$ cat src/rtl/ysyx_22041207_muldiv_ctrl.sv
// Sequencer between the EXU and the shared iterative multiplier/divider: one M-extension op
// at a time, divider corner cases resolved locally, *W extension. Optional result cache: MULDIV_CACHE_EN.
module ysyx_22041207_muldiv_ctrl #(
  parameter int XLEN = 64,
  parameter int WLEN = 32
) (
  input  logic            clk,
  input  logic            rst,
  input  logic            flush,
  input  logic            req_valid,
  input  logic [2:0]      req_op,
  input  logic            req_word,
  input  logic [XLEN-1:0] req_a,
  input  logic [XLEN-1:0] req_b,
  output logic            stall,
  output logic            resp_valid,
  output logic [XLEN-1:0] resp_data,
  output logic            mul_valid,
  output logic [1:0]      mul_sign,
  output logic            mul_flush,
  output logic [XLEN-1:0] mul_a,
  output logic [XLEN-1:0] mul_b,
  input  logic            mul_ready,
  input  logic            mul_out_valid,
  input  logic [XLEN-1:0] mul_hi,
  input  logic [XLEN-1:0] mul_lo,
  output logic            div_valid,
  output logic            div_signed,
  output logic            div_flush,
  output logic [XLEN-1:0] div_a,
  output logic [XLEN-1:0] div_b,
  input  logic            div_ready,
  input  logic            div_out_valid,
  input  logic [XLEN-1:0] div_quot,
  input  logic [XLEN-1:0] div_rem
);

  typedef enum logic [1:0] {
    S_IDLE  = 2'd0,
    S_ISSUE = 2'd1,
    S_BUSY  = 2'd2,
    S_DONE  = 2'd3
  } state_t;

  localparam logic [2:0] OP_MUL    = 3'd0;
  localparam logic [2:0] OP_MULH   = 3'd1;
  localparam logic [2:0] OP_MULHSU = 3'd2;

  state_t          state_q, state_d;
  logic [2:0]      op_q, op_d;
  logic            word_q, word_d;
  logic [XLEN-1:0] a_q, a_d;
  logic [XLEN-1:0] b_q, b_d;
  logic [1:0]      msign_q, msign_d;
  logic            dsigned_q, dsigned_d;
  logic [XLEN-1:0] res_q, res_d;
  logic            resp_q, resp_d;

  function automatic logic [XLEN-1:0] word_ext(input logic [XLEN-1:0] v, input logic zext);
    if (zext) word_ext = {{(XLEN-WLEN){1'b0}}, v[WLEN-1:0]};
    else      word_ext = {{(XLEN-WLEN){v[WLEN-1]}}, v[WLEN-1:0]};
  endfunction

  // Request decode: extended operands and divider corner cases.
  logic            req_is_div;
  logic            req_div_sgn;
  logic            req_word_eff;
  logic            req_zext;
  logic [XLEN-1:0] a_ext;
  logic [XLEN-1:0] b_ext;
  logic [XLEN-1:0] div_min;
  logic            req_b_zero;
  logic            req_ovf;
  logic            req_corner;
  logic [XLEN-1:0] corner_raw;
  logic [XLEN-1:0] corner_res;
  logic [1:0]      req_msign;

  assign req_is_div   = req_op[2];
  assign req_div_sgn  = req_op[2] & ~req_op[0];
  // High-half multiplies have no word form, so the word bit is dropped for them.
  assign req_word_eff = req_word & ((req_op == OP_MUL) | req_op[2]);
  assign req_zext     = req_op[2] & req_op[0];
  assign a_ext        = req_word_eff ? word_ext(req_a, req_zext) : req_a;
  assign b_ext        = req_word_eff ? word_ext(req_b, req_zext) : req_b;
  assign div_min      = req_word_eff ? {{(XLEN-WLEN+1){1'b1}}, {(WLEN-1){1'b0}}}
                                     : {1'b1, {(XLEN-1){1'b0}}};
  assign req_b_zero   = (b_ext == {XLEN{1'b0}});
  assign req_ovf      = req_div_sgn & (a_ext == div_min) & (b_ext == {XLEN{1'b1}});
  assign req_corner   = req_is_div & (req_b_zero | req_ovf);

  always_comb begin
    corner_raw = {XLEN{1'b0}};
    if (req_b_zero) corner_raw = req_op[1] ? a_ext : {XLEN{1'b1}};
    else            corner_raw = req_op[1] ? {XLEN{1'b0}} : a_ext;
    corner_res = req_word_eff ? word_ext(corner_raw, 1'b0) : corner_raw;
  end

  always_comb begin
    req_msign = 2'b00;
    case (req_op)
      OP_MUL, OP_MULH: req_msign = 2'b11;
      OP_MULHSU:       req_msign = 2'b10;
      default:         req_msign = 2'b00;
    endcase
  end

  // Active-unit view of the latched op.
  logic            unit_is_div;
  logic            unit_ready;
  logic            unit_out_valid;
  logic [XLEN-1:0] unit_raw;
  logic [XLEN-1:0] unit_res;

  assign unit_is_div    = op_q[2];
  assign unit_ready     = unit_is_div ? div_ready : mul_ready;
  assign unit_out_valid = unit_is_div ? div_out_valid : mul_out_valid;

  always_comb begin
    unit_raw = {XLEN{1'b0}};
    if (unit_is_div) unit_raw = op_q[1] ? div_rem : div_quot;
    else             unit_raw = (op_q == OP_MUL) ? mul_lo : mul_hi;
    unit_res = word_q ? word_ext(unit_raw, 1'b0) : unit_raw;
  end

  logic            cache_hit;
  logic [XLEN-1:0] cache_res;

`ifdef MULDIV_CACHE_EN
  logic            cv_q;
  logic [2:0]      cop_q;
  logic            cword_q;
  logic [XLEN-1:0] ca_q;
  logic [XLEN-1:0] cb_q;
  logic [XLEN-1:0] cres_q;

  assign cache_hit = cv_q & (cop_q == req_op) & (cword_q == req_word_eff) &
                     (ca_q == a_ext) & (cb_q == b_ext);
  assign cache_res = cres_q;

  // Entry is written whenever a response is presented; flush leaves it intact.
  always_ff @(posedge clk) begin
    if (rst) begin
      cv_q    <= 1'b0;
      cop_q   <= 3'd0;
      cword_q <= 1'b0;
      ca_q    <= {XLEN{1'b0}};
      cb_q    <= {XLEN{1'b0}};
      cres_q  <= {XLEN{1'b0}};
    end else if (state_q == S_DONE) begin
      cv_q    <= 1'b1;
      cop_q   <= op_q;
      cword_q <= word_q;
      ca_q    <= a_q;
      cb_q    <= b_q;
      cres_q  <= res_q;
    end
  end
`else
  assign cache_hit = 1'b0;
  assign cache_res = {XLEN{1'b0}};
`endif

  always_comb begin
    state_d   = state_q;
    op_d      = op_q;
    word_d    = word_q;
    a_d       = a_q;
    b_d       = b_q;
    msign_d   = msign_q;
    dsigned_d = dsigned_q;
    res_d     = res_q;
    resp_d    = 1'b0;
    mul_valid = 1'b0;
    div_valid = 1'b0;
    mul_flush = 1'b0;
    div_flush = 1'b0;
    if (flush) begin
      // A result arriving alongside the flush is dropped with the op.
      state_d = S_IDLE;
      if ((state_q == S_ISSUE) || (state_q == S_BUSY)) begin
        mul_flush = ~unit_is_div;
        div_flush = unit_is_div;
      end
    end else begin
      case (state_q)
        S_IDLE: begin
          if (req_valid) begin
            op_d      = req_op;
            word_d    = req_word_eff;
            a_d       = a_ext;
            b_d       = b_ext;
            msign_d   = req_is_div ? 2'b00 : req_msign;
            dsigned_d = req_div_sgn;
            if (req_corner) begin
              res_d   = corner_res;
              resp_d  = 1'b1;
              state_d = S_DONE;
            end else if (cache_hit) begin
              res_d   = cache_res;
              resp_d  = 1'b1;
              state_d = S_DONE;
            end else begin
              state_d = S_ISSUE;
            end
          end
        end
        S_ISSUE: begin
          if (unit_ready) begin
            mul_valid = ~unit_is_div;
            div_valid = unit_is_div;
            state_d   = S_BUSY;
          end
        end
        S_BUSY: begin
          if (unit_out_valid) begin
            res_d   = unit_res;
            resp_d  = 1'b1;
            state_d = S_DONE;
          end
        end
        S_DONE:  state_d = S_IDLE;
        default: state_d = S_IDLE;
      endcase
    end
  end

  always_ff @(posedge clk) begin
    if (rst) begin
      state_q   <= S_IDLE;
      op_q      <= 3'd0;
      word_q    <= 1'b0;
      a_q       <= {XLEN{1'b0}};
      b_q       <= {XLEN{1'b0}};
      msign_q   <= 2'b00;
      dsigned_q <= 1'b0;
      res_q     <= {XLEN{1'b0}};
      resp_q    <= 1'b0;
    end else begin
      state_q   <= state_d;
      op_q      <= op_d;
      word_q    <= word_d;
      a_q       <= a_d;
      b_q       <= b_d;
      msign_q   <= msign_d;
      dsigned_q <= dsigned_d;
      res_q     <= res_d;
      resp_q    <= resp_d;
    end
  end

  assign stall      = req_valid & ~resp_q;
  assign resp_valid = resp_q;
  assign resp_data  = res_q;
  assign mul_sign   = msign_q;
  assign mul_a      = a_q;
  assign mul_b      = b_q;
  assign div_signed = dsigned_q;
  assign div_a      = a_q;
  assign div_b      = b_q;

endmodule
$ cat config.mk
export PLATFORM = ihp-sg13g2
export DESIGN_NAME = ysyx_22041207_muldiv_ctrl
export DESIGN_NICKNAME = d
export VERILOG_FILES = /design/src/rtl/ysyx_22041207_muldiv_ctrl.sv
export SDC_FILE = /design/constraint.sdc
export NUM_CORES = 1
export LEC_CHECK = 0
export ABC_AREA = 1
export BUFFER_PORTS_ARGS = -buffer_cell sg13g2_buf_4
export CORE_ASPECT_RATIO = 1.1
export CORE_MARGIN = 22
export CORE_UTILIZATION = 30
export DETAILED_ROUTE_END_ITERATION = 8
export PLACE_DENSITY = 0.59
export SKIP_LAST_GASP = 1
export SYNTH_ARGS = -nofsm -noshare
export SYNTH_HDL_FRONTEND = slang
export SYNTH_SLANG_ARGS = --single-unit
$ cat constraint.sdc
create_clock -name clk -period 1.7 [get_ports clk]
set_clock_uncertainty 0.1 [all_clocks]
set_input_delay 0.085 -clock clk [delete_from_list [all_inputs] [get_ports clk]]
set_output_delay 0.085 -clock clk [all_outputs]
set_load 0.01 [all_outputs]
==> results of run 1 <==
worst max-delay path by stage:
stage	start	end
floorplan	req_op[1]	resp_data[45]
global placement	req_op[1]	resp_data[48]
detailed placement	req_op[1]	resp_data[46]
CTS	req_op[1]	resp_data[61]
global route	req_op[1]	resp_data[18]
finish	req_op[1]	resp_data[18]
stage by stage:
step           area, µm²  hold slack [ps]  worst slack [ps]
5_1_grt            42850            1.790            -300.8
3_3_place_gp       39450            141.0            -652.2
4_1_cts            42430            1.727            -159.7
6_report           42850            49.04            -224.8
2_1_floorplan      27900            84.51            -115.4
3_5_place_dp       39450            142.8            -667.0
layout make-up:
type                            count  area [µm²]  share of cell area
Multi-Input combinational cell   1437       13130              0.3063
Tie cell                          202        1466             0.03421
Clock buffer                       34        1542             0.03599
Timing Repair Buffer             1249       15880              0.3707
Sequential cell                   202        9896              0.2309
Inverter                          163       938.0             0.02189
cell families (layout without fill, tap and decap cells):
group,Yosys count,after routing,synth area share
simple gates,752,752,0.2324
compound gates,669,669,0.2399
buf+inv,471,1446,0.1421
flops,202,202,0.3743
mux,16,16,0.01098
other cells,1,202,0.0002745
repair_timing:
action                                  4_1_cts  5_1_grt
endpoints found under the setup margin       65       66
pin swaps                                    38       43
gates resized for setup                      95       77
endpoints found under the hold margin        44        0
hold buffers                                 41        0
setup buffers                                14        8
power by group through the flow:
stage	combinational, W	clock, W	sequential, W
floorplan	0.00143	0	0.00699
CTS	0.00332	0.00452	0.00700
global placement	0.00316	0	0.00703
detailed placement	0.00319	0	0.00704
finish	0.00336	0.00445	0.00699
global route	0.00364	0.00469	0.00702
sequential cells by signal (all words and copies together) (netlist names):
name        cells
div_a          64
div_b          64
resp_data      64
op_q            3
mul_sign        2
state_q         2
div_signed      1
resp_valid      1
word_q          1
per-layer routing:
metal   part of all wire  vias to the layer above  global-route usage
Metal3              0.52                      480              0.2217
Metal5           0.00077                        -                   0
Metal4             0.031                       10            0.003665
Metal2              0.45                     8036              0.2502
Metal1                 -                     9182                   -
cell usage after synthesis:
cell / n
o21ai_1: 291
a21oi_1: 280
buf_1: 267
nand2_1: 254
dfrbpq_1: 202
nor2_1: 180
inv_1: 160
nand3_1: 134
nand2b_1: 103
a21o_1: 48
a22oi_1: 47
nand2_2: 30
nor2b_1: 22
buf_8: 16
mux2_1: 16
buf_2: 11
nor2b_2: 10
nor3_1: 8
buf_16: 7
buf_4: 7
nor4_1: 4
nor2_2: 3
a21oi_2: 2
nand4_1: 2
a221oi_1: 1
inv_16: 1
inv_2: 1
inv_4: 1
nand3b_1: 1
or2_1: 1
tiehi: 1
tightest hold or removal path: cells and delay by family:
| kind | cells | cell delay (ps) |
|---|---|---|
| buffers and inverters | 3 | 240 |
| AOI/OAI and AO/OA | 1 | 50 |
==> impl_metrics.tcl, run 1 <==
set metrics [dict create \
    p_per_area_mw_per_mm2 345.5 \
    initial_utilization 0.3017 \
    hpwlAfterDp_um 94590 \
    hp-class "primary input to flop" \
    finalWirelength_um 108100 \
    die_h_um 355.4 \
    drive_gt1_frac 0.3082 \
    viasPerCell 5.387 \
    place_congestion 0.6957 \
    firstDrtPassIters 5 \
    crit_path_max_fanout 8 \
    failed_checks "negative setup slack" \
    ys_types 31 \
    rr_worst_depth 9 \
    p_switching_w 0.003368 \
    placed_cells 3192 \
    wl_metal4_um 3330 \
    die_area_mm2 0.1162 \
    core_mm2 0.08763 \
    clock.fmax_mhz 519.5 \
    finalSetupViolCount 64 \
    swShare 0.2275 \
    hold_violations 0 \
    taps 0 \
    pwr-share-comb 0.227 \
    drc 0 \
    grt_max_degree 9 \
    final_common_cell "buf_4" \
    wl_metal2_um 48290 \
    clkSinkCount 202 \
    io_pins 725 \
    min_to "div_b[0]" \
    worst_slew_pin_slew_ps 259.7 \
    crit_buf_inv 8 \
    crit_chain "buf_16, inv_16, nand2_2, nand2_2, nand2_2, buf_2, buf_8, nand2_2, buf_2, nand2_2, nor2_2, nand3_1, nor2_2, nand2_2, buf_2, buf_8, buf_2, o21ai_1, a22oi_1, nand3_1, nand2_1, nor2_1" \
    fp-row-count 82 \
    grt_antenna_before_repair 0 \
    reg2reg_from "op_q[1]" \
    area_growth_pct 62.06 \
    slowest_delay_ps 140 \
    worst_path_most_repeated_cell "nand2_2" \
    fin_cells 3287 \
    fanout_violations 0 \
    clk_latency_ps 260 \
    clkTransAtPathRegs_ps 30 \
    worstSetupPathType "primary input to flop" \
    ctsRootBufferMaster "buf_16" \
    n_antenna_cell 0 \
    cp_data_required_time_ps 1730 \
    post-route-util 0.4890 \
    synthTopCellsByArea "dfrbpq_1 (37%), o21ai_1 (10%), a21oi_1 (9.6%), buf_1 (7.3%), nand2_1 (7.0%)" \
    p_int_w 0.01143 \
    grt_pass1_wl_um 151200 \
    num-fill-cells 5304 \
    syn-cell-area_mm2 0.02644 \
    die_x_um 327.1 \
    post_drt_wl_per_cell_um 32.89 \
    tns_ps -9675 \
    drt-initial-drc-count 1070 \
    p_seq_frac 0.472 \
    synth_warnings 1 \
    rsz0062_at_grt "true" \
    grt_util_all_layers 0.1185 \
    peakVddDrop_uv 16210 \
    cp_slowest_cell "nor2_2" \
    grt_pass1_vias 18450 \
    metal3_length_um 56420 \
    layout_common_cells "buf_4 (733), buf_1 (374), o21ai_1 (291), a21oi_1 (280), nand2_1 (225)" \
    cts_buffer_depth 3 \
    finalWorstSetupSlack_ps -224.8 \
    syn_inst 2111 \
    critPathLaunchType "primary input" \
    finalMaxSlewViolations 0 \
    port_buffers 724 \
    layout.nets 3682 \
    post-route-min-period_ps 1925 \
    status "finished, violations left" \
    critPathCaptureType "flop" \
    syn_avg_cell_area_um2 12.53 \
    cts_buffers 31 \
    reg2reg_to "resp_data[28]" \
    hold_depth 4 \
    htreeDepth 2 \
    p_clk_frac 0.301 \
    cp_num_cells 22 \
    arrival_ps 1950 \
    min_period_over_period 1.132 \
    cts_tree "done" \
    grt_overflow 0 \
    drv_cap 0 \
    leakage_nw 3139 \
    hp-start "req_b[0]" \
    slew_headroom 0.8964 \
    yosysSeqAreaShare 0.3743 \
    finalPower_w 0.01480 \
    crit_family "simple AND/OR/NAND/NOR gates" \
    ff2ff_setup_slack_ps -20 \
    drtAntennaViolNets 0 \
    vias 17710 \
    ys_seq_elements 202 \
    yosys.area.top_type_share 0.3743 \
    yosysTopAreaCell "dfrbpq_1" \
]
Power figures use the tool's default switching activity.
==> inputs of run 2 (changes only) <==
--- a/config.mk
+++ b/config.mk
@@ -11,7 +11,7 @@
 export CORE_MARGIN = 22
 export CORE_UTILIZATION = 30
 export DETAILED_ROUTE_END_ITERATION = 8
-export PLACE_DENSITY = 0.59
+export PLACE_DENSITY_LB_ADDON = 0.25
 export SKIP_LAST_GASP = 1
 export SYNTH_ARGS = -nofsm -noshare
 export SYNTH_HDL_FRONTEND = slang
==> run 2 against run 1 <==
Net effect:
- final area increased by 1.8%
- global-route usage about the same
- the run still ends with negative setup slack unresolved
- worst hold slack got worse by 2.7 ps
- critical endpoint is now resp_data[61]
- combinational power increased by 3%
- first-iteration DRC count decreased by 8.7%
- total power increased by 0.78%
- maximum frequency increased by 2.8%
- routed wire length decreased by 0.36%
- critical path type unchanged
- clock power about the same
- non-clock buffer count increased by 45
==> impl_metrics.tcl, run 2 (synthesis gave the netlist of run 1 again) <==
set metrics [dict create \
    clkTransAtPathRegs_ps 30 \
    grt_antenna_before_repair 0 \
    grt_util_all_layers 0.1180 \
    hold_violations 0 \
    port_buffers 724 \
    drtAntennaViolNets 0 \
    die_h_um 355.4 \
    cp_data_required_time_ps 1740 \
    vias 17870 \
    initial_utilization 0.3017 \
    cts_tree "done" \
    grt_pass1_wl_um 150200 \
    num-fill-cells 5267 \
    min_period_over_period 1.101 \
    clk_latency_ps 260 \
    n_antenna_cell 0 \
    wl_metal2_um 48320 \
    fanout_violations 0 \
    place_congestion 0.6721 \
    leakage_nw 3110 \
    clock.fmax_mhz 534.2 \
    area_growth_pct 64.96 \
    firstDrtPassIters 5 \
    post-route-min-period_ps 1872 \
    final_common_cell "buf_4" \
    critPathCaptureType "flop" \
    ctsRootBufferMaster "buf_16" \
    failed_checks "negative setup slack" \
    die_x_um 327.1 \
    grt_pass1_vias 18440 \
    taps 0 \
    peakVddDrop_uv 17260 \
    grt_overflow 0 \
    finalWorstSetupSlack_ps -171.9 \
    cts_buffers 31 \
    arrival_ps 1920 \
    drive_gt1_frac 0.3067 \
    drt-initial-drc-count 977 \
    hp-class "primary input to flop" \
    worstSetupPathType "primary input to flop" \
    crit_path_max_fanout 8 \
    seqCellArea_mm2 0.009896 \
    drc 0 \
    viasPerCell 5.364 \
    critPathLaunchType "primary input" \
    io_pins 725 \
    multi_input_area_mm2 0.01313 \
    place_ws_ps -640.6 \
    finalPower_w 0.01492 \
    finalWirelength_um 107700 \
    grt_max_degree 9 \
    metal3_length_um 55800 \
    clkSinkCount 202 \
    core_mm2 0.08763 \
    post_drt_wl_per_cell_um 32.33 \
    p_per_area_mw_per_mm2 342.0 \
    hpwlAfterDp_um 93780 \
    htreeDepth 2 \
    rsz0062_at_grt "true" \
    layout_common_cells "buf_4 (737), buf_1 (409), o21ai_1 (291), a21oi_1 (278), nand2_1 (203)" \
    cts_buffer_depth 3 \
    status "finished, violations left" \
    worst_slew_pin_slew_ps 299.6 \
    finalMaxSlewViolations 0 \
    slew_headroom 0.8805 \
    finalSetupViolCount 65 \
    die_area_mm2 0.1162 \
    drv_cap 0 \
    wl_metal4_um 3528 \
    layout.nets 3727 \
    fp-row-count 82 \
]
run 2: cell count changes in the layout (fill, tap and decap cells not counted), moves of 15 or more:
cell,previous run,this run
nor2_2,69,43
buf_2,51,36
nand2_1,225,203
nand2_2,59,81
nor2_1,114,140
buf_1,374,409
run 2: final cells by class:
type | instances | area share
multi-input combinational | 1437 | 0.3011
clock buffer | 34 | 0.03536
timing repair buffer | 1294 | 0.3817
tie | 202 | 0.03361
sequential | 202 | 0.2269
inverter | 163 | 0.02138
run 2: per-layer routing:
layer	track usage	share of wire	vias to the layer above
Metal3	0.2179	0.52	425
Metal1	-	-	9263
Metal2	0.2520	0.45	8175
Metal5	0	0.00076	-
Metal4	0.004435	0.033	10
run 2: stage by stage:
| stage | hold WS [ps] | setup TNS (ps) | instance area (µm²) | std cells | util |
|---|---|---|---|---|---|
| after global routing | 7.734 | -14610 | 43620 | 3332 | 0.4977 |
| after floorplan | 84.51 | -3422 | 27900 | 2312 | - |
| after global placement | 135.7 | -36980 | 39940 | 3213 | 0.4558 |
| final | 46.35 | -7240 | 43620 | 3332 | 0.4977 |
| after detailed placement | 142.6 | -39230 | 39940 | 3213 | 0.4558 |
| after CTS | 1.472 | -7795 | 42900 | 3317 | 0.4896 |
run 2: repair_timing:
action	CTS	global route
setup buffers	29	18
gates resized for setup	78	94
setup endpoints to repair	65	69
hold buffers	43	0
hold endpoints to repair	46	0
pin swaps	31	52
run 2: worst max-delay path: stages:
cell and delay [ps]:
buf_16 70, inv_16 20, nand2_2 50, nand2_2 40
nand3_1 120, buf_8 120, buf_16 80, buf_8 70
nand2_2 40, nand2_2 50, nor2_2 60, nand2_2 60
nor2_2 100, nand3_1 160, nand2_2 60, nand3_1 70
buf_4 100, nand2_2 50, buf_8 90, nand2_2 110
buf_8 130, nand2_2 40, nand2_2 50, nor2b_2 50
run 2: power breakdown:
part	total (W)	switching, W	internal, W
Sequential	0.00698	0.000191	0.00679
Combinational	0.00346	0.00165	0.00181
Clock	0.00447	0.00156	0.00291
run 2: final timing paths:
kind | endpoint | start | slack [ps] | cells past startpoint
setup reg to reg | resp_data[4] | op_q[1] | 30 | 10
hold reg to reg | resp_data[57] | resp_data[57] | 200 | 2
hold / removal | div_a[28] | req_a[28] | 50 | 4
setup / recovery | resp_data[61] | req_op[1] | -170 | 24
==> inputs of run 3 (changes only) <==
--- a/config.mk
+++ b/config.mk
@@ -5,11 +5,10 @@
 export SDC_FILE = /design/constraint.sdc
 export NUM_CORES = 1
 export LEC_CHECK = 0
-export ABC_AREA = 1
 export BUFFER_PORTS_ARGS = -buffer_cell sg13g2_buf_4
-export CORE_ASPECT_RATIO = 1.1
 export CORE_MARGIN = 22
 export CORE_UTILIZATION = 30
+export CTS_BUF_LIST = sg13g2_buf_4
 export DETAILED_ROUTE_END_ITERATION = 8
 export PLACE_DENSITY_LB_ADDON = 0.25
 export SKIP_LAST_GASP = 1
==> run 3 against run 2 <==
Net effect:
- the run now ends clean
- combinational power is 26% lower
- sequential share of layout area is 1.7 points higher
- global-route usage is 0.21 points lower
- sequential power is 3.0% lower
- core utilization is 3.0 points higher
- register-to-register slack better by 60 ps
- critical path type unchanged
- largest power group unchanged
==> impl_metrics.tcl, run 3 <==
set metrics [dict create \
    num-fill-cells 4371 \
    grt_pass1_wl_um 134000 \
    finalMaxSlewViolations 0 \
    die_area_mm2 0.1042 \
    post-route-min-period_ps 1677 \
    taps 0 \
    grt_util_all_layers 0.1159 \
    fp-row-count 73 \
    fanout_violations 0 \
    core_mm2 0.07682 \
    p_per_area_mw_per_mm2 289.9 \
    place_congestion 0.6365 \
    slew_headroom 0.8850 \
    cts_buffers 49 \
    grt_pass1_vias 16710 \
    layout_common_cells "buf_4 (792), buf_1 (259), nand2_1 (244), dlygate4sd3_1 (230)" \
    crit_path_max_fanout 8 \
    n_antenna_cell 0 \
    ctsRootBufferMaster "buf_4" \
    worstSetupPathType "primary input to flop" \
    syn-cell-area_mm2 0.02331 \
    final_common_cell "buf_4" \
    grt_max_degree 9 \
    wl_metal2_um 47490 \
    hp-class "primary input to flop" \
    drt-initial-drc-count 843 \
    yosys.area.top_type_share 0.4246 \
    ys_types 35 \
    tns_ps 0 \
    synth_ff_type "dfrbpq_1" \
    ys_seq_elements 202 \
    port_buffers 724 \
    min_period_over_period 0.9867 \
    drc 0 \
    drv_cap 0 \
    arrival_ps 1860 \
    cp_data_required_time_ps 1890 \
    wl_metal4_um 2231 \
    yosysSeqAreaShare 0.4246 \
    clock.fmax_mhz 596.2 \
    cts_tree "done" \
    vias 15390 \
    die_h_um 322.7 \
    synthTopCellsByArea "dfrbpq_1 (42%), a21oi_1 (7.9%), nand2_1 (7.6%), buf_1 (7.1%), mux2_1 (5.4%)" \
    clkTransAtPathRegs_ps 40 \
    status "completed" \
    finalWirelength_um 94780 \
    placed_cells 2582 \
    metal3_length_um 45000 \
    finalSetupViolCount 0 \
    fin_cells 2886 \
    synth_common_cells "nand2_1 (244), buf_1 (229), a21oi_1 (203)" \
    viasPerCell 5.333 \
    yosysTopAreaCell "dfrbpq_1" \
    fin_area_mm2 0.04052 \
    critPathLaunchType "primary input" \
    post_drt_wl_per_cell_um 32.84 \
    synth_warnings 1 \
    placed_area_mm2 0.03576 \
    firstDrtPassIters 4 \
    area_growth_pct 73.85 \
    yosysMostFrequentCell "nand2_1" \
    initial_utilization 0.3034 \
    io_pins 725 \
    critPathCaptureType "flop" \
    leakage_nw 2628 \
    clk_latency_ps 400 \
    syn_inst 1583 \
    drive_gt1_frac 0.3094 \
    grt_antenna_before_repair 0 \
    layout.nets 3260 \
    worst_slew_pin_slew_ps 288.3 \
    grt_overflow 0 \
    die_x_um 322.7 \
    peakVddDrop_uv 4788 \
    htreeDepth 3 \
    drtAntennaViolNets 0 \
    hold_violations 0 \
    hpwlAfterDp_um 79230 \
    syn_avg_cell_area_um2 14.72 \
    clkSinkCount 202 \
    cts_buffer_depth 3 \
]
-- run 3: cells by family after synthesis --
logic type,after synthesis,share of synthesized area
and+or+nand+nor,656,0.2378
AOI/OAI and AO/OA,376,0.1719
buffers and inverters,278,0.1111
DFF,202,0.4246
muxes,69,0.05372
xor gates and xnor gates,1,0.0006228
other,1,0.0003114
-- run 3: report_power, final --
group | internal, W | total (W) | switching (W)
Combinational | 0.00149 | 0.00256 | 0.00107
Sequential | 0.00664 | 0.00677 | 0.000127
Clock | 0.00112 | 0.00242 | 0.00130
-- run 3: critical path: stages --
cell	delay, ps
dlygate4sd3_1	380
buf_4	90
nor4_1	160
and4_1	220
a21oi_1	80
a21o_2	180
or3_1	180
a21oi_2	90
nor3_2	70
buf_2	110
buf_4	100
a21o_1	120
-- run 3: final timing paths --
check / startpoint / endpoint / slack (ps) / cells after the start
min: div_rem[63] / resp_data[63] / 30 / 7
min reg2reg: mul_sign[1] / mul_sign[1] / 210 / 2
max reg2reg: op_q[2] / state_q[0] / 90 / 9
max: req_a[56] / resp_data[16] / 20 / 12
-- run 3: layout make-up --
class | count | area [µm²] | area share
Clock buffer | 49 | 711.2 | 0.01755
Clock inverter | 24 | 161.5 | 0.003985
Inverter | 11 | 59.88 | 0.001478
Multi-Input combinational cell | 1102 | 10880 | 0.2686
Sequential cell | 202 | 9896 | 0.2442
Tie cell | 202 | 1466 | 0.03618
Timing Repair Buffer | 1296 | 17340 | 0.4280
-- run 3: timing repair --
action / in CTS / in global routing
setup buffers: 0 / 1
gates resized for setup: 1 / 30
pin swaps: 0 / 5
endpoints found under the hold margin: 198 / 15
hold buffers: 216 / 15
endpoints found under the setup margin: 30 / 108
-- run 3: layer usage --
metal / vias up / share of wire / GRT usage
Metal5: - / 0.00066 / 0
Metal4: 10 / 0.024 / 0.001781
Metal3: 315 / 0.47 / 0.1988
Metal2: 7146 / 0.50 / 0.2700
Metal1: 7920 / - / -
-- run 3: through the flow --
stage	setup slack [ps]	total power, W	util	hold WS [ps]
after floorplan	166.8	0.007691	-	90.76
after global placement	-357.8	0.009023	0.4655	166.4
after detailed placement	-357.9	0.009048	0.4655	172.1
after CTS	9.024	0.01176	0.5228	0.3209
after global routing	-12.87	0.01224	0.5274	0.8890
final	22.58	0.01175	0.5274	25.47
